$ cat src/rtl/pwm_gen.sv
// PWM / level / single-pulse generator with a one-deep config holding register.
// Pending configs are applied immediately when idle, at period boundaries when running.
module pwm_gen #(
  parameter int CNT_W = 16,
  parameter int DIV   = 1
) (
  input  logic             clk,
  input  logic             rst_n,
  input  logic             cfg_valid,
  output logic             cfg_ready,
  input  logic [1:0]       cfg_mode,
  input  logic [CNT_W-1:0] cfg_period,
  input  logic [CNT_W-1:0] cfg_duty,
  output logic             pwm_out,
  output logic             period_start,
  output logic             busy
);

  localparam int PRE_W = (DIV > 1) ? $clog2(DIV) : 1;
  localparam logic [PRE_W-1:0] PRE_MAX  = PRE_W'(DIV - 1);
  localparam logic [PRE_W-1:0] PRE_ZERO = {PRE_W{1'b0}};
  localparam logic [PRE_W-1:0] PRE_ONE  = PRE_W'(1);
  localparam logic [CNT_W-1:0] ZERO     = {CNT_W{1'b0}};
  localparam logic [CNT_W-1:0] ONE      = CNT_W'(1);

  typedef enum logic [1:0] {
    IDLE_LEVEL = 2'd0,
    RUN_PWM    = 2'd1,
    PULSE_HIGH = 2'd2,
    PULSE_DONE = 2'd3
  } state_e;

  state_e             state_q, state_d;
  logic               level_q, level_d;
  logic [CNT_W-1:0]   per_q, per_d, duty_q, duty_d, cnt_q, cnt_d;
  logic [PRE_W-1:0]   pre_q, pre_d;
  logic               hold_vld_q, hold_vld_d;
  logic [1:0]         hold_mode_q, hold_mode_d;
  logic [CNT_W-1:0]   hold_per_q, hold_per_d, hold_duty_q, hold_duty_d;
  logic               pwm_q, pwm_d, start_q, start_d, busy_q, busy_d, ready_q, ready_d;
  logic               accept_s, tick_s, wrap_s, pulse_end_s, load_s, start_s;

  always_ff @(posedge clk) begin
    if (!rst_n) state_q <= IDLE_LEVEL;
    else        state_q <= state_d;
  end

  always_comb begin
    accept_s    = cfg_valid && ready_q;
    tick_s      = (pre_q == PRE_MAX);
    // period 0 has no real wrap; treat every tick as a boundary so a pending config can still land
    wrap_s      = tick_s && ((per_q == ZERO) || (cnt_q == per_q - ONE));
    pulse_end_s = tick_s && (cnt_q == duty_q - ONE);
    case (state_q)
      IDLE_LEVEL, PULSE_DONE: load_s = hold_vld_q;
      RUN_PWM:                load_s = hold_vld_q && wrap_s;
      default:                load_s = 1'b0;
    endcase
    state_d = state_q;
    level_d = level_q;
    per_d   = per_q;
    duty_d  = duty_q;
    cnt_d   = cnt_q;
    pre_d   = tick_s ? PRE_ZERO : pre_q + PRE_ONE;
    start_s = 1'b0;
    if (load_s) begin
      per_d  = hold_per_q;
      duty_d = hold_duty_q;
      cnt_d  = ZERO;
      pre_d  = PRE_ZERO;
      case (hold_mode_q)
        2'd0, 2'd1: begin
          state_d = IDLE_LEVEL;
          level_d = hold_mode_q[0];
        end
        2'd2: begin
          state_d = RUN_PWM;
          start_s = (hold_per_q != ZERO);
        end
        default: begin
          state_d = (hold_duty_q != ZERO) ? PULSE_HIGH : PULSE_DONE;
          start_s = (hold_duty_q != ZERO);
        end
      endcase
    end else if (state_q == RUN_PWM) begin
      cnt_d   = tick_s ? (wrap_s ? ZERO : cnt_q + ONE) : cnt_q;
      start_s = wrap_s && (per_q != ZERO);
    end else if (state_q == PULSE_HIGH) begin
      state_d = pulse_end_s ? PULSE_DONE : PULSE_HIGH;
      cnt_d   = pulse_end_s ? ZERO : (tick_s ? cnt_q + ONE : cnt_q);
    end else begin
      cnt_d = cnt_q;
    end
    hold_vld_d  = accept_s ? 1'b1 : (load_s ? 1'b0 : hold_vld_q);
    hold_mode_d = accept_s ? cfg_mode   : hold_mode_q;
    hold_per_d  = accept_s ? cfg_period : hold_per_q;
    hold_duty_d = accept_s ? cfg_duty   : hold_duty_q;
  end

  always_comb begin
    case (state_d)
      IDLE_LEVEL: pwm_d = level_d;
      RUN_PWM:    pwm_d = (per_d != ZERO) && (cnt_d < duty_d);
      PULSE_HIGH: pwm_d = 1'b1;
      default:    pwm_d = 1'b0;
    endcase
    busy_d  = (state_d == PULSE_HIGH);
    start_d = start_s;
    // idle states drain the holding register on the very next clock, so they never stall the handshake
    ready_d = !hold_vld_d || (state_d == IDLE_LEVEL) || (state_d == PULSE_DONE);
  end

  always_ff @(posedge clk) begin
    if (!rst_n) begin
      level_q     <= 1'b0;
      per_q       <= ZERO;
      duty_q      <= ZERO;
      cnt_q       <= ZERO;
      pre_q       <= PRE_ZERO;
      hold_vld_q  <= 1'b0;
      hold_mode_q <= 2'd0;
      hold_per_q  <= ZERO;
      hold_duty_q <= ZERO;
      pwm_q       <= 1'b0;
      start_q     <= 1'b0;
      busy_q      <= 1'b0;
      ready_q     <= 1'b0;
    end else begin
      level_q     <= level_d;
      per_q       <= per_d;
      duty_q      <= duty_d;
      cnt_q       <= cnt_d;
      pre_q       <= pre_d;
      hold_vld_q  <= hold_vld_d;
      hold_mode_q <= hold_mode_d;
      hold_per_q  <= hold_per_d;
      hold_duty_q <= hold_duty_d;
      pwm_q       <= pwm_d;
      start_q     <= start_d;
      busy_q      <= busy_d;
      ready_q     <= ready_d;
    end
  end

  assign pwm_out      = pwm_q;
  assign period_start = start_q;
  assign busy         = busy_q;
  assign cfg_ready    = ready_q;

endmodule

$ cat config.mk
export PLATFORM = ihp-sg13g2
export DESIGN_NAME = pwm_gen
export DESIGN_NICKNAME = d
export VERILOG_FILES = /design/src/rtl/pwm_gen.sv
export SDC_FILE = /design/constraint.sdc
export NUM_CORES = 1
export LEC_CHECK = 0
export ABC_AREA = 1
export BUFFER_PORTS_ARGS = -buffer_cell sg13g2_buf_2
export CAP_MARGIN = 5
export CORE_ASPECT_RATIO = 0.8
export CORE_UTILIZATION = 40
export DETAILED_ROUTE_END_ITERATION = 8
export PLACE_DENSITY = 0.65
export SLEW_MARGIN = 40
export SYNTH_ARGS = -nofsm -noshare
export SYNTH_HDL_FRONTEND = slang
export SYNTH_SLANG_ARGS = --single-unit
$ cat constraint.sdc
create_clock -name clk -period 3.2 [get_ports clk]
set_input_delay 0.16 -clock clk [delete_from_list [all_inputs] [get_ports clk]]
set_output_delay 0.16 -clock clk [all_outputs]
set_load 0.005 [all_outputs]
**Word level (Yosys, flattened, before mapping)**

Index checks and enable logic that the tools add are counted.

- Register bits after elaboration: 91
- Bits of input ports: 37

- Add/subtract/negate cells: 4
- $lt $le $gt $ge: 1
- Eq/ne operators: 10
- Mux-type cells: 24
- Bitwise gates (word level): 2
- Reductions and logical operators: 21

Operator list:

| operator | number |
|---|---|
| 2-to-1 mux 16 bit | 9 |
| nonzero test 16 bit | 4 |
| equality test 16 bit | 2 |
| subtractor 16 x 1 -> 16 bit (second input constant) | 2 |
| adder 16 x 1 -> 16 bit (second input constant) | 1 |
| zero test 16 bit | 1 |
| < comparator 16 bit | 1 |
| equality test 2 bit (second input constant) | 5 |
| 2-to-1 mux 1 bit | 8 |
| equality test 2 x 1 -> 1 bit (second input constant) | 3 |
| logical AND 1 bit | 6 |
| zero test 2 bit | 3 |
| 2-to-1 mux 2 bit | 3 |
| one-hot mux 1 bit (2 select lines) | 2 |
| one-hot mux 2 bit (2 select lines) | 1 |
| OR reduction 2 bit | 2 |
| logical OR 1 bit | 3 |
| one-hot mux 1 bit (3 select lines) | 1 |
| OR reduction 3 bit | 1 |
| NOT 1 bit | 2 |
| adder 1 bit (second input constant) | 1 |
| zero test 1 bit | 1 |

**Depth between registers and ports, before layout**

Gate-level depths: netlist (run 1).

- Depth after elaboration: 11
- Gate-level depth with buffers: 38

**Worst setup path after synthesis (run 1)**

OpenSTA, ideal clock, no wires.

- Path kind: register -> register
- Start point: register per_q[1]
- End point: register pwm_q, in the netlist pwm_out
- Library setup time: 124 ps
- Arrival time: 2,486 ps
- Path slack: 590 ps
- Cell stages (with the launch flop): 27
- Path buffers: 4
- Cells stage by stage: dfrbpq_1 > nor2_2 > nand3_1 > nor3_2 > nand3_1 > nor3_2 > nand3_1 > nand2_1 > nand2_2 > nand2_2 > nand2_2 > nor2b_2 > nand2_2 > nand2_2 > nand2_2 > nand2_2 > nand3_1 > buf_8 > buf_16 > buf_16 > buf_16 > o21ai_1 > nand4_1 > nor4_2 > nor4_2 > nand2_2 > a21oi_2

- Word-level cells in the longest chain between the ends: 11

RTL lines:

| what | line | RTL |
|---|---|---|
| from (decl) | 35 | `logic [CNT_W-1:0] per_q, per_d, duty_q, duty_d, cnt_q, cnt_d;` |
| from (signal assigned) | 130 | `per_q <= per_d;` |
| subtractor 16 x 1 -> 16 bit | 52 | `wrap_s = tick_s && ((per_q == ZERO) \|\| (cnt_q == per_q - ONE));` |
| equality test 16 bit | 52 |  |
| logical OR 1 bit | 52 |  |
| logical AND 1 bit | 52 |  |
| 2-to-1 mux 16 bit (2 in series) | 86 | `cnt_d = tick_s ? (wrap_s ? ZERO : cnt_q + ONE) : cnt_q;` |
| 2-to-1 mux 16 bit | 85 | `end else if (state_q == RUN_PWM) begin` |
| 2-to-1 mux 16 bit | 66 | `if (load_s) begin` |
| < comparator 16 bit | 103 | `RUN_PWM: pwm_d = (per_d != ZERO) && (cnt_d < duty_d);` |
| logical AND 1 bit | 103 |  |
| one-hot mux 1 bit (3 select lines) * | 101 | `case (state_d)` |
| to (signal assigned) | 138 | `pwm_q <= pwm_d;` |
| to (decl) | 40 | `logic pwm_q, pwm_d, start_q, start_d, busy_q, busy_d, ready_q, ready_d;` |

Mark *: on every way between the ends. The rest lies on a longest branch, timed or not.
A chain may end at the register's enable or synchronous reset.

**Worst setup path in the final report (run 1)**

Same ends and word-level chain as after synthesis.

==> flow_results.xml, run 1 <==
<?xml version="1.0" encoding="UTF-8"?>
<metrics>
  <group name="power_and_ir_drop">
    <metric name="power.ir.vdd_worst" unit="mV">4.12</metric>
    <metric name="power.density_cell_area" unit="nW/um^2">260</metric>
    <metric name="leakagePower" unit="nW">856</metric>
  </group>
  <group name="timing">
    <metric name="finalHoldViolCount" unit="">0</metric>
    <metric name="fin_tns_setup" unit="ns">0</metric>
    <metric name="finalCritPeriodShare" unit="">0.923</metric>
    <metric name="achievable-frequency" unit="GHz">0.339</metric>
    <metric name="worst_tran_pin_value" unit="ns">0.309</metric>
    <metric name="period_needed" unit="ns">2.95</metric>
    <metric name="timing.max_slew.rel_slack" unit="">0.877</metric>
    <metric name="fin_max_slew_vios" unit="">0</metric>
    <metric name="clock_skew" unit="ns">0.00280</metric>
    <metric name="setup_viol" unit="">0</metric>
    <metric name="fanout_violations" unit="">1</metric>
  </group>
  <group name="setup_path">
    <metric name="library_cell_contributing_the_largest_single_delay_on_the_critical_path" unit="">dfrbpq_1</metric>
    <metric name="critical_path.endpoint_type" unit="">register</metric>
    <metric name="reg2reg_setup_slack" unit="ns">0.25</metric>
    <metric name="worst_path_largest_cell_delay" unit="ns">0.22</metric>
    <metric name="critPathArrivalTime" unit="ns">3.13</metric>
    <metric name="worst-path-max-fanout" unit="">7</metric>
    <metric name="crit_path_start_kind" unit="">register</metric>
    <metric name="worstSetupPathType" unit="">register to register</metric>
    <metric name="library_cell_appearing_most_often_on_the_critical_path" unit="">nand2_2</metric>
    <metric name="timing.critical_path.required" unit="ns">3.38</metric>
  </group>
  <group name="cts">
    <metric name="worst_skew_pair.late_latency" unit="ns">0.30</metric>
    <metric name="clock_tree.buffer_depth" unit="">2</metric>
    <metric name="ctsHtreeMaxLevel" unit="">4</metric>
    <metric name="cts.reportedPaths.clkPinSlew" unit="ns">0.03</metric>
    <metric name="tritoncts.num_buffers" unit="">17</metric>
    <metric name="root_buffer" unit="">buf_8</metric>
    <metric name="cts_tree" unit="">done</metric>
    <metric name="cts.sink_count" unit="">91</metric>
    <metric name="postCtsHoldBufs" unit="">0</metric>
  </group>
  <group name="yosys">
    <metric name="ys.warnings.count" unit="">1</metric>
    <metric name="synthDominantCellAreaShare" unit="">0.435</metric>
    <metric name="synth.yosys.seq_area_share" unit="">0.435</metric>
    <metric name="post_synth.cell_area_avg" unit="sq um">13.7</metric>
    <metric name="syn_area" unit="sq um">10300</metric>
    <metric name="netlist-cell-type-count" unit="">34</metric>
    <metric name="number_of_register_bits_inferred_by_synthesis" unit="">91</metric>
    <metric name="synth.cells.most_frequent" unit="">143 x nand2_1, 102 x nor2_1, 92 x inv_1</metric>
    <metric name="synth_most_common_cell" unit="">nand2_1</metric>
    <metric name="synth_top_area_cell" unit="">dfrbpq_1</metric>
    <metric name="netlist_top_cells_area" unit="">dfrbpq_1 43%, nand2_1 10%, nor2_1 7.2%</metric>
    <metric name="netlist_instances" unit="">751</metric>
    <metric name="synth_flop_cell" unit="">dfrbpq_1</metric>
  </group>
  <group name="global_route">
    <metric name="grt_start_max_net_pins" unit="">17</metric>
    <metric name="groute.usage.overall" unit="">0.0689</metric>
    <metric name="grt_pass1_wl" unit="mm">30.5</metric>
    <metric name="via_count_of_the_first_global_routing_pass" unit="">5112</metric>
    <metric name="grt_remaining_overflow" unit="">0</metric>
    <metric name="initial_antenna_violation_count" unit="">0</metric>
  </group>
  <group name="drt">
    <metric name="post_route_metal2_wirelength" unit="mm">9.25</metric>
    <metric name="dr_total_vias" unit="">5010</metric>
    <metric name="remaining_drc_errors" unit="">0</metric>
    <metric name="drtPass1Iterations" unit="">5</metric>
    <metric name="drtAntennaViolNets" unit="">0</metric>
    <metric name="wl_per_cell" unit="um">20.2</metric>
    <metric name="detailedRoute.firstIterationViolations" unit="">272</metric>
    <metric name="wirelength" unit="mm">18.9</metric>
    <metric name="route.top_layer_used" unit="">Metal4</metric>
    <metric name="dr_wl_metal4" unit="um">402</metric>
    <metric name="wl_metal3" unit="mm">9.29</metric>
    <metric name="vias_per_cell" unit="">5.34</metric>
  </group>
  <group name="die">
    <metric name="num_tap_cells" unit="">0</metric>
    <metric name="die_x" unit="um">214</metric>
    <metric name="floorplan.core_area" unit="sq um">25000</metric>
    <metric name="io-pin-count" unit="">41</metric>
    <metric name="floorplan.initialDensity" unit="">0.410</metric>
    <metric name="row_count" unit="">37</metric>
    <metric name="die_height" unit="um">178</metric>
    <metric name="die_area" unit="sq um">38100</metric>
  </group>
  <group name="layout">
    <metric name="areaGrowthSynthToFinish" unit="%">18.1</metric>
    <metric name="postLayoutCoreUtil" unit="">0.485</metric>
    <metric name="fin_nets" unit="">972</metric>
    <metric name="antennaDiodeCount" unit="">0</metric>
    <metric name="count_of_placed_standard_cells_in_the_final_layout_fillers_left_out" unit="">938</metric>
    <metric name="fillCellCount" unit="">1520</metric>
    <metric name="share_of_layout_cells_above_drive_strength_1" unit="">0.106</metric>
  </group>
  <group name="run_status">
    <metric name="outcome" unit="">complete, but fails checks</metric>
    <metric name="violated_checks" unit="">max-fanout violations</metric>
  </group>
  <group name="placed_design">
    <metric name="portBuffers" unit="">40</metric>
    <metric name="globalplace.congestion" unit="">0.477</metric>
    <metric name="dpl.hpwl" unit="mm">15.3</metric>
    <metric name="dp_cells" unit="">899</metric>
  </group>
  <group name="job">
    <metric name="cap_violations" unit="">0</metric>
  </group>
  <group name="min_path">
    <metric name="worst_hold_path_type" unit="">input pin to register</metric>
  </group>
</metrics>
==> placed cells by master, fill, tap and decap left out <==
master	count
nand2_2	14
nor2b_1	2
a221oi_1	1
xor2_1	1
nor4_2	2
nor4_1	8
nand2_1	143
dfrbpq_1	90
buf_4	2
o21ai_1	72
nand2b_1	9
a22oi_1	6
xnor2_1	33
buf_2	46
nand3_1	35
nor3_2	6
tielo	1
dfrbpq_2	1
nand3b_1	3
nor2b_2	2
nand2b_2	1
and3_1	1
a21oi_1	60
and2_1	10
nor3_1	3
nor2_2	3
a21oi_2	2
buf_1	55
inv_1	97
nand4_1	17
nor2_1	101
buf_8	3
buf_16	16
inv_8	1
tiehi	91
==> flip-flops by register name (all words and copies together), names as in the netlist, 2 cells and up <==
name and flops:
state_q 2, hold_duty_q 16, duty_q 16, hold_mode_q 2
hold_per_q 16, cnt_q 16, per_q 16
==> cell type report <==
type / instances / area [sq um] / share of cell area
inverters: 93 / 519 / 0.0428
flip-flops and latches: 91 / 4460 / 0.368
repair buffers: 105 / 893 / 0.0737
clock inverters: 5 / 27.2 / 0.00225
tie cells: 92 / 668 / 0.0551
multi-input cells: 535 / 4800 / 0.396
clock buffers: 17 / 749 / 0.0619
==> power breakdown <==
group | total (mW) | internal [mW] | switching (mW)
Sequential | 1.64 | 1.61 | 0.0267
Clock | 1.11 | 0.752 | 0.355
Combinational | 0.400 | 0.165 | 0.235
Total | 3.15 | 2.53 | 0.617
==> cells by family after synthesis <==
group           count (synthesis)  synth area share
flops                          91             0.435
other cells                     2           0.00142
simple gates                  360             0.291
buf+inv                       123            0.0970
xor+xnor                       34            0.0481
compound gates                141             0.127
==> metrics by stage <==
stage               setup slack (ns)  hold slack, ns  cell area (sq um)  power, mW
floorplan                      0.590           0.277              10900       1.95
global placement               0.171           0.297              11200       2.02
detailed placement            0.0671           0.304              11200       2.03
CTS                           0.0444          0.0438              12000       3.14
global route                 -0.0292          0.0501              12100       3.26
finish                         0.246          0.0674              12100       3.15
==> critical path: cells and delay by family (launching register included) <==
kind / cells / cell delay, ns
AND/OR/NAND/NOR: 22 / 1.93
AO/OA/AOI/OAI: 3 / 0.23
buffers and inverters: 4 / 0.45
flip-flops: 1 / 0.22
==> repair_timing <==
item                                    in CTS  in global routing
gates resized for setup                      0                  8
setup buffers                                0                 17
endpoints found under the setup margin       0                  1
endpoints found under the hold margin        0                  0
==> per-layer routing <==
metal | GRT usage | vias to the layer above
Metal5 | 0 | -
Metal4 | 0.000703 | 0
Metal3 | 0.126 | 79
Metal2 | 0.151 | 2160
Metal1 | - | 2771
==> path summary, 6_finish.rpt <==
path / startpoint / to / cells past startpoint
max: per_q[1] / pwm_out / 29
min: cfg_period[15] / hold_per_q[15] / 3
max reg2reg: per_q[1] / pwm_out / 29
min reg2reg: hold_duty_q[13] / hold_duty_q[13] / 2
Power figures use the tool's default switching activity.
==> inputs of run 2 (changes only) <==
RECOVER_POWER = 50   (was default)
==> run 2 against run 1 <==
- the run still ends with max-fanout violations unresolved
- sequential power barely moved
- flip-flop and latch count is the same
- setup slack worse by 0.0079 ns
- largest cell class unchanged
- first-iteration DRC count did not move
- via count barely moved
- critical path type unchanged
- cell count is the same
- sequential share of layout area is essentially flat
- count of clock-buffer cells in the layout is the same
- core utilization about the same
==> flow_results.xml, run 2 (same netlist as run 1, synthesis figures left out) <==
<?xml version="1.0" encoding="UTF-8"?>
<metrics>
  <group name="setup_path">
    <metric name="timing.critical_path.required" unit="ns">3.38</metric>
    <metric name="startpoint_of_the_most_critical_setup_path" unit="">per_q[1]</metric>
    <metric name="critPathArrivalTime" unit="ns">3.14</metric>
    <metric name="crit_path_start_kind" unit="">register</metric>
    <metric name="library_cell_contributing_the_largest_single_delay_on_the_critical_path" unit="">dfrbpq_1</metric>
    <metric name="critical_path.reg2reg.startpoint" unit="">per_q[1]</metric>
    <metric name="library_cell_appearing_most_often_on_the_critical_path" unit="">nand2_2</metric>
    <metric name="reg2reg_setup_slack" unit="ns">0.24</metric>
    <metric name="worstSetupEndpoint" unit="">pwm_out</metric>
    <metric name="critical_path.endpoint_type" unit="">register</metric>
    <metric name="critical_path.reg2reg.endpoint" unit="">pwm_out</metric>
    <metric name="worst_case_reg_to_reg_path_depth" unit="">29</metric>
    <metric name="worst-path-max-fanout" unit="">7</metric>
    <metric name="worst_path_largest_cell_delay" unit="ns">0.22</metric>
    <metric name="worstSetupPathType" unit="">register to register</metric>
  </group>
  <group name="timing">
    <metric name="worst_tran_pin_value" unit="ns">0.310</metric>
    <metric name="clock_skew" unit="ns">0.00279</metric>
    <metric name="finalCritPeriodShare" unit="">0.926</metric>
    <metric name="timing.max_slew.rel_slack" unit="">0.876</metric>
    <metric name="achievable-frequency" unit="GHz">0.338</metric>
    <metric name="fin_tns_setup" unit="ns">0</metric>
    <metric name="fanout_violations" unit="">1</metric>
    <metric name="final_critical_path_setup_slack" unit="ns">0.238</metric>
    <metric name="period_needed" unit="ns">2.96</metric>
    <metric name="finalHoldViolCount" unit="">0</metric>
    <metric name="fin_max_slew_vios" unit="">0</metric>
    <metric name="setup_viol" unit="">0</metric>
  </group>
  <group name="power_and_ir_drop">
    <metric name="leakagePower" unit="nW">856</metric>
    <metric name="power.share.clock" unit="">0.352</metric>
    <metric name="cell_internal_pwr" unit="mW">2.53</metric>
    <metric name="power.net_switching" unit="uW">617</metric>
    <metric name="comb_power_share" unit="">0.127</metric>
    <metric name="power.density_cell_area" unit="nW/um^2">260</metric>
    <metric name="power.ir.vdd_worst" unit="mV">4.12</metric>
    <metric name="pwr-share-seq" unit="">0.521</metric>
    <metric name="power_switching_share" unit="">0.196</metric>
  </group>
  <group name="placed_design">
    <metric name="place_ws" unit="ns">0.0671</metric>
    <metric name="globalplace.congestion" unit="">0.477</metric>
    <metric name="portBuffers" unit="">40</metric>
    <metric name="dpl.hpwl" unit="mm">15.3</metric>
  </group>
  <group name="cts">
    <metric name="cts_tree" unit="">done</metric>
    <metric name="ctsHtreeMaxLevel" unit="">4</metric>
    <metric name="tritoncts.num_buffers" unit="">17</metric>
    <metric name="cts.sink_count" unit="">91</metric>
    <metric name="postCtsHoldBufs" unit="">0</metric>
    <metric name="clock_tree.buffer_depth" unit="">2</metric>
    <metric name="root_buffer" unit="">buf_8</metric>
    <metric name="worst_skew_pair.late_latency" unit="ns">0.30</metric>
    <metric name="cts.reportedPaths.clkPinSlew" unit="ns">0.03</metric>
  </group>
  <group name="drt">
    <metric name="wl_per_cell" unit="um">20.2</metric>
    <metric name="vias_per_cell" unit="">5.34</metric>
    <metric name="detailedRoute.firstIterationViolations" unit="">272</metric>
    <metric name="drtAntennaViolNets" unit="">0</metric>
    <metric name="dr_total_vias" unit="">5007</metric>
    <metric name="wirelength" unit="mm">18.9</metric>
    <metric name="remaining_drc_errors" unit="">0</metric>
    <metric name="drtPass1Iterations" unit="">4</metric>
  </group>
  <group name="job">
    <metric name="cap_violations" unit="">0</metric>
  </group>
  <group name="layout">
    <metric name="fin_nets" unit="">972</metric>
    <metric name="areaGrowthSynthToFinish" unit="%">18.1</metric>
    <metric name="layout_common_cells" unit="">143 x nand2_1, 101 x nor2_1, 97 x inv_1, 91 x tiehi, 90 x dfrbpq_1</metric>
    <metric name="sequential_cell_area" unit="sq um">4460</metric>
    <metric name="share_of_layout_cells_above_drive_strength_1" unit="">0.101</metric>
    <metric name="antennaDiodeCount" unit="">0</metric>
    <metric name="fillCellCount" unit="">1524</metric>
    <metric name="final_common_cell" unit="">nand2_1</metric>
    <metric name="multi_input_comb_area" unit="sq um">4800</metric>
  </group>
  <group name="run_status">
    <metric name="violated_checks" unit="">max-fanout violations</metric>
    <metric name="outcome" unit="">complete, but fails checks</metric>
  </group>
  <group name="die">
    <metric name="num_tap_cells" unit="">0</metric>
    <metric name="die_height" unit="um">178</metric>
    <metric name="row_count" unit="">37</metric>
    <metric name="floorplan.core_area" unit="sq um">25000</metric>
    <metric name="floorplan.initialDensity" unit="">0.410</metric>
    <metric name="io-pin-count" unit="">41</metric>
    <metric name="die_x" unit="um">214</metric>
    <metric name="die_area" unit="sq um">38100</metric>
  </group>
  <group name="min_path">
    <metric name="worst_hold_path_type" unit="">input pin to register</metric>
  </group>
  <group name="global_route">
    <metric name="global_route.peak_usage_layer" unit="">Metal2</metric>
    <metric name="via_count_of_the_first_global_routing_pass" unit="">5112</metric>
    <metric name="grt_pass1_wl" unit="mm">30.5</metric>
    <metric name="initial_antenna_violation_count" unit="">0</metric>
    <metric name="grt_remaining_overflow" unit="">0</metric>
    <metric name="global_route_metal3_usage" unit="">0.126</metric>
    <metric name="groute.usage.overall" unit="">0.0689</metric>
    <metric name="metal2_usage" unit="">0.151</metric>
    <metric name="globalRoutemetal4Util" unit="">0.000703</metric>
    <metric name="grt_start_max_net_pins" unit="">17</metric>
  </group>
</metrics>
## run 2: changes by cell type in the layout (fill, tap and decap cells not counted)
cell / delta
buf_1: +4
buf_2: -4
## run 2: layout make-up
class	count	share of cell area
repair buffers	105	0.0732
inverters	93	0.0429
clock inverters	5	0.00225
flip-flops and latches	91	0.368
clock buffers	17	0.0619
tie cells	92	0.0552
multi-input cells	535	0.396
## run 2: power groups by stage
stage          clock (mW)  sequential, mW  combinational [mW]
4_1_cts              1.13            1.64               0.376
3_5_place_dp            0            1.65               0.373
5_1_grt              1.17            1.64               0.454
2_1_floorplan           0            1.64               0.304
3_3_place_gp            0            1.65               0.368
6_report             1.11            1.64               0.399
## run 2: per-stage QoR
step | instances | instance area (sq um) | utilization | hold WS (ns) | power, mW
2_1_floorplan | 841 | 10900 | - | 0.277 | 1.95
3_5_place_dp | 899 | 11200 | 0.447 | 0.304 | 2.03
4_1_cts | 921 | 12000 | 0.479 | 0.0438 | 3.14
6_report | 938 | 12100 | 0.485 | 0.0672 | 3.15
5_1_grt | 938 | 12100 | 0.485 | 0.0501 | 3.26
3_3_place_gp | 899 | 11200 | 0.447 | 0.297 | 2.02
## run 2: per-layer routing
layer   share of wire  wire length (um)
Metal5              0                 0
Metal4          0.020               378
Metal3           0.49              9280
Metal2           0.49              9280
## run 2: how the worst min path moves through the flow
stage	start	slack [ns]	endpoint	cells past startpoint
floorplan	hold_duty_q[0]	0.28	hold_duty_q[0]	2
global placement	hold_per_q[9]	0.30	hold_per_q[9]	2
detailed placement	hold_per_q[6]	0.30	hold_per_q[6]	2
CTS	cfg_period[15]	0.04	hold_per_q[15]	3
global route	cfg_duty[14]	0.05	hold_duty_q[14]	3
finish	cfg_period[15]	0.07	hold_per_q[15]	3
## run 2: critical path, delay by kind of cell (launching register included)
kind | cells | cell delay [ns]
flops | 1 | 0.22
simple gates | 22 | 1.94
compound gates | 3 | 0.23
buf+inv | 4 | 0.45
## run 2: timing repair
action,4_1_cts,5_1_grt
endpoints found under the setup margin,0,1
gates resized for setup,0,8
hold endpoints to repair,0,0
setup buffers,0,17
==> inputs of run 3 (changes only) <==
BUFFER_PORTS_ARGS = -buffer_cell sg13g2_buf_4   (was -buffer_cell sg13g2_buf_2)
==> run 3 against run 2 <==
- the run still ends with max-fanout violations unresolved
- combinational power is 3% higher
- clock skew is 0.0054 ns higher
- wire length is 1.7% lower
- critical path type unchanged
- largest cell class unchanged
- largest power group unchanged
==> flow_results.xml, run 3 (same netlist as run 1, synthesis figures left out) <==
<?xml version="1.0" encoding="UTF-8"?>
<metrics>
  <group name="placed_design">
    <metric name="dpl.hpwl" unit="mm">15.0</metric>
    <metric name="dp_cells" unit="">894</metric>
    <metric name="globalplace.congestion" unit="">0.477</metric>
    <metric name="portBuffers" unit="">40</metric>
    <metric name="placement.cell_area" unit="sq um">11400</metric>
    <metric name="place_ws" unit="ns">0.0790</metric>
  </group>
  <group name="die">
    <metric name="floorplan.initialDensity" unit="">0.410</metric>
    <metric name="row_count" unit="">37</metric>
    <metric name="die_area" unit="sq um">38100</metric>
    <metric name="io-pin-count" unit="">41</metric>
    <metric name="die_height" unit="um">178</metric>
    <metric name="die_x" unit="um">214</metric>
    <metric name="floorplan.core_area" unit="sq um">25000</metric>
    <metric name="num_tap_cells" unit="">0</metric>
  </group>
  <group name="drt">
    <metric name="wl_per_cell" unit="um">19.9</metric>
    <metric name="post_route_metal2_wirelength" unit="mm">9.46</metric>
    <metric name="vias_per_cell" unit="">5.22</metric>
    <metric name="wl_metal3" unit="mm">8.90</metric>
    <metric name="detailedRoute.firstIterationViolations" unit="">255</metric>
    <metric name="drtAntennaViolNets" unit="">0</metric>
    <metric name="remaining_drc_errors" unit="">0</metric>
    <metric name="drtPass1Iterations" unit="">4</metric>
    <metric name="dr_wl_metal4" unit="um">210</metric>
    <metric name="dr_total_vias" unit="">4890</metric>
    <metric name="wirelength" unit="mm">18.6</metric>
  </group>
  <group name="setup_path">
    <metric name="worst-path-max-fanout" unit="">8</metric>
    <metric name="worst_path_largest_cell_delay" unit="ns">0.21</metric>
    <metric name="library_cell_appearing_most_often_on_the_critical_path" unit="">nand2_2</metric>
    <metric name="critical_path.reg2reg.startpoint" unit="">per_q[0]</metric>
    <metric name="critPathArrivalTime" unit="ns">3.11</metric>
    <metric name="worst_case_reg_to_reg_path_depth" unit="">28</metric>
    <metric name="library_cell_contributing_the_largest_single_delay_on_the_critical_path" unit="">dfrbpq_2</metric>
    <metric name="worstSetupPathType" unit="">register to register</metric>
    <metric name="crit_path_start_kind" unit="">register</metric>
    <metric name="timing.critical_path.required" unit="ns">3.38</metric>
    <metric name="critical_path.endpoint_type" unit="">register</metric>
    <metric name="reg2reg_setup_slack" unit="ns">0.27</metric>
    <metric name="critical_path.reg2reg.endpoint" unit="">pwm_out</metric>
  </group>
  <group name="global_route">
    <metric name="globalRoutemetal4Util" unit="">0.000586</metric>
    <metric name="grt_pass1_wl" unit="mm">30.2</metric>
    <metric name="initial_antenna_violation_count" unit="">0</metric>
    <metric name="grt_start_max_net_pins" unit="">17</metric>
    <metric name="global_route.peak_usage_layer" unit="">Metal2</metric>
    <metric name="global_route_metal3_usage" unit="">0.120</metric>
    <metric name="metal2_usage" unit="">0.154</metric>
    <metric name="via_count_of_the_first_global_routing_pass" unit="">5120</metric>
    <metric name="groute.usage.overall" unit="">0.0680</metric>
    <metric name="grt_remaining_overflow" unit="">0</metric>
  </group>
  <group name="min_path">
    <metric name="timing.hold.worst_path_depth" unit="">2</metric>
    <metric name="worst_hold_path_type" unit="">input pin to register</metric>
    <metric name="worst_hold_startpoint" unit="">rst_n</metric>
    <metric name="hold-path-endpoint" unit="">duty_q[14]</metric>
  </group>
  <group name="power_and_ir_drop">
    <metric name="power.ir.vdd_worst" unit="mV">8.67</metric>
    <metric name="leakagePower" unit="nW">842</metric>
    <metric name="power.density_cell_area" unit="nW/um^2">256</metric>
  </group>
  <group name="layout">
    <metric name="layout.cell_area.non_filler" unit="sq um">12400</metric>
    <metric name="antennaDiodeCount" unit="">0</metric>
    <metric name="count_of_placed_standard_cells_in_the_final_layout_fillers_left_out" unit="">936</metric>
    <metric name="fin_nets" unit="">970</metric>
    <metric name="areaGrowthSynthToFinish" unit="%">20.5</metric>
    <metric name="fillCellCount" unit="">1521</metric>
    <metric name="final_common_cell" unit="">nand2_1</metric>
    <metric name="share_of_layout_cells_above_drive_strength_1" unit="">0.112</metric>
    <metric name="layout_common_cells" unit="">140 x nand2_1, 101 x nor2_1, 97 x inv_1, 91 x tiehi, 87 x dfrbpq_1</metric>
    <metric name="postLayoutCoreUtil" unit="">0.495</metric>
  </group>
  <group name="timing">
    <metric name="fin_max_slew_vios" unit="">0</metric>
    <metric name="worst_tran_pin_value" unit="ns">0.314</metric>
    <metric name="fanout_violations" unit="">1</metric>
    <metric name="clock_skew" unit="ns">0.00822</metric>
    <metric name="timing.max_slew.rel_slack" unit="">0.875</metric>
    <metric name="finalHoldWorstSlack" unit="ns">0.0435</metric>
    <metric name="finalCritPeriodShare" unit="">0.917</metric>
    <metric name="final_critical_path_setup_slack" unit="ns">0.266</metric>
    <metric name="finalHoldViolCount" unit="">0</metric>
    <metric name="period_needed" unit="ns">2.93</metric>
    <metric name="setup_viol" unit="">0</metric>
    <metric name="achievable-frequency" unit="GHz">0.341</metric>
  </group>
  <group name="cts">
    <metric name="cts_tree" unit="">done</metric>
    <metric name="root_buffer" unit="">buf_8</metric>
    <metric name="cts.sink_count" unit="">91</metric>
    <metric name="worst_skew_pair.late_latency" unit="ns">0.30</metric>
    <metric name="ctsHtreeMaxLevel" unit="">4</metric>
    <metric name="clock_tree.buffer_depth" unit="">2</metric>
    <metric name="cts.reportedPaths.clkPinSlew" unit="ns">0.03</metric>
    <metric name="postCtsHoldBufs" unit="">0</metric>
    <metric name="tritoncts.num_buffers" unit="">17</metric>
  </group>
  <group name="run_status">
    <metric name="violated_checks" unit="">max-fanout violations</metric>
    <metric name="outcome" unit="">complete, but fails checks</metric>
  </group>
  <group name="job">
    <metric name="cap_violations" unit="">0</metric>
  </group>
</metrics>
[run 3: changes by cell type in the layout (fill, tap and decap cells not counted)]
cell | before | now
buf_8 | 3 | 2
dfrbpq_2 | 1 | 4
buf_4 | 2 | 43
nand2_2 | 14 | 17
buf_2 | 42 | 5
a21oi_2 | 2 | 4
nor3_2 | 6 | 5
nor3_1 | 3 | 4
dlygate4sd2_1 | 0 | 4
a21oi_1 | 60 | 58
nand2_1 | 143 | 140
dfrbpq_1 | 90 | 87
buf_1 | 59 | 50
[run 3: through the flow]
stage,TNS [ns],power [mW]
6_report,0,3.16
3_5_place_dp,0,2.03
5_1_grt,-0.0186,3.28
4_1_cts,0,3.15
3_3_place_gp,0,2.03
2_1_floorplan,0,1.95
[run 3: area by class of cell]
class	instances	area, sq um	share of cell area
multi-input cells	535	4810	0.389
repair buffers	103	1110	0.0902
flip-flops and latches	91	4470	0.361
clock inverters	5	27.2	0.00220
tie cells	92	668	0.0541
inverters	93	519	0.0420
clock buffers	17	749	0.0607
[run 3: worst max-delay path, delay by kind of cell (launching register included)]
family | cells | cell delay [ns]
XOR/XNOR | 2 | 0.20
AO/OA/AOI/OAI | 2 | 0.14
buffers and inverters | 5 | 0.53
flip-flops | 1 | 0.21
AND/OR/NAND/NOR | 19 | 1.71
[run 3: worst max-delay path by stage]
stage / startpoint / to / slack, ns
global placement: per_q[0] / pwm_out / 0.19
floorplan: per_q[1] / pwm_out / 0.59
finish: per_q[0] / pwm_out / 0.27
detailed placement: per_q[1] / pwm_out / 0.08
global route: per_q[0] / pwm_out / -0.02
CTS: per_q[1] / pwm_out / 0.07
[run 3: where the power goes]
part | total, mW | internal (mW) | switching, mW
Sequential | 1.64 | 1.61 | 0.0276
Clock | 1.11 | 0.753 | 0.358
Combinational | 0.409 | 0.176 | 0.233
[run 3: repair_timing]
item                                    4_1_cts  5_1_grt
endpoints found under the setup margin        0        1
gates resized for setup                       0       20
setup buffers                                 0       20
[run 3: per-layer routing]
metal / vias to the layer above / part of all wire
Metal4: 2 / 0.011
Metal1: 2777 / -
Metal2: 2070 / 0.51
Metal5: - / 0.0018
Metal3: 41 / 0.48
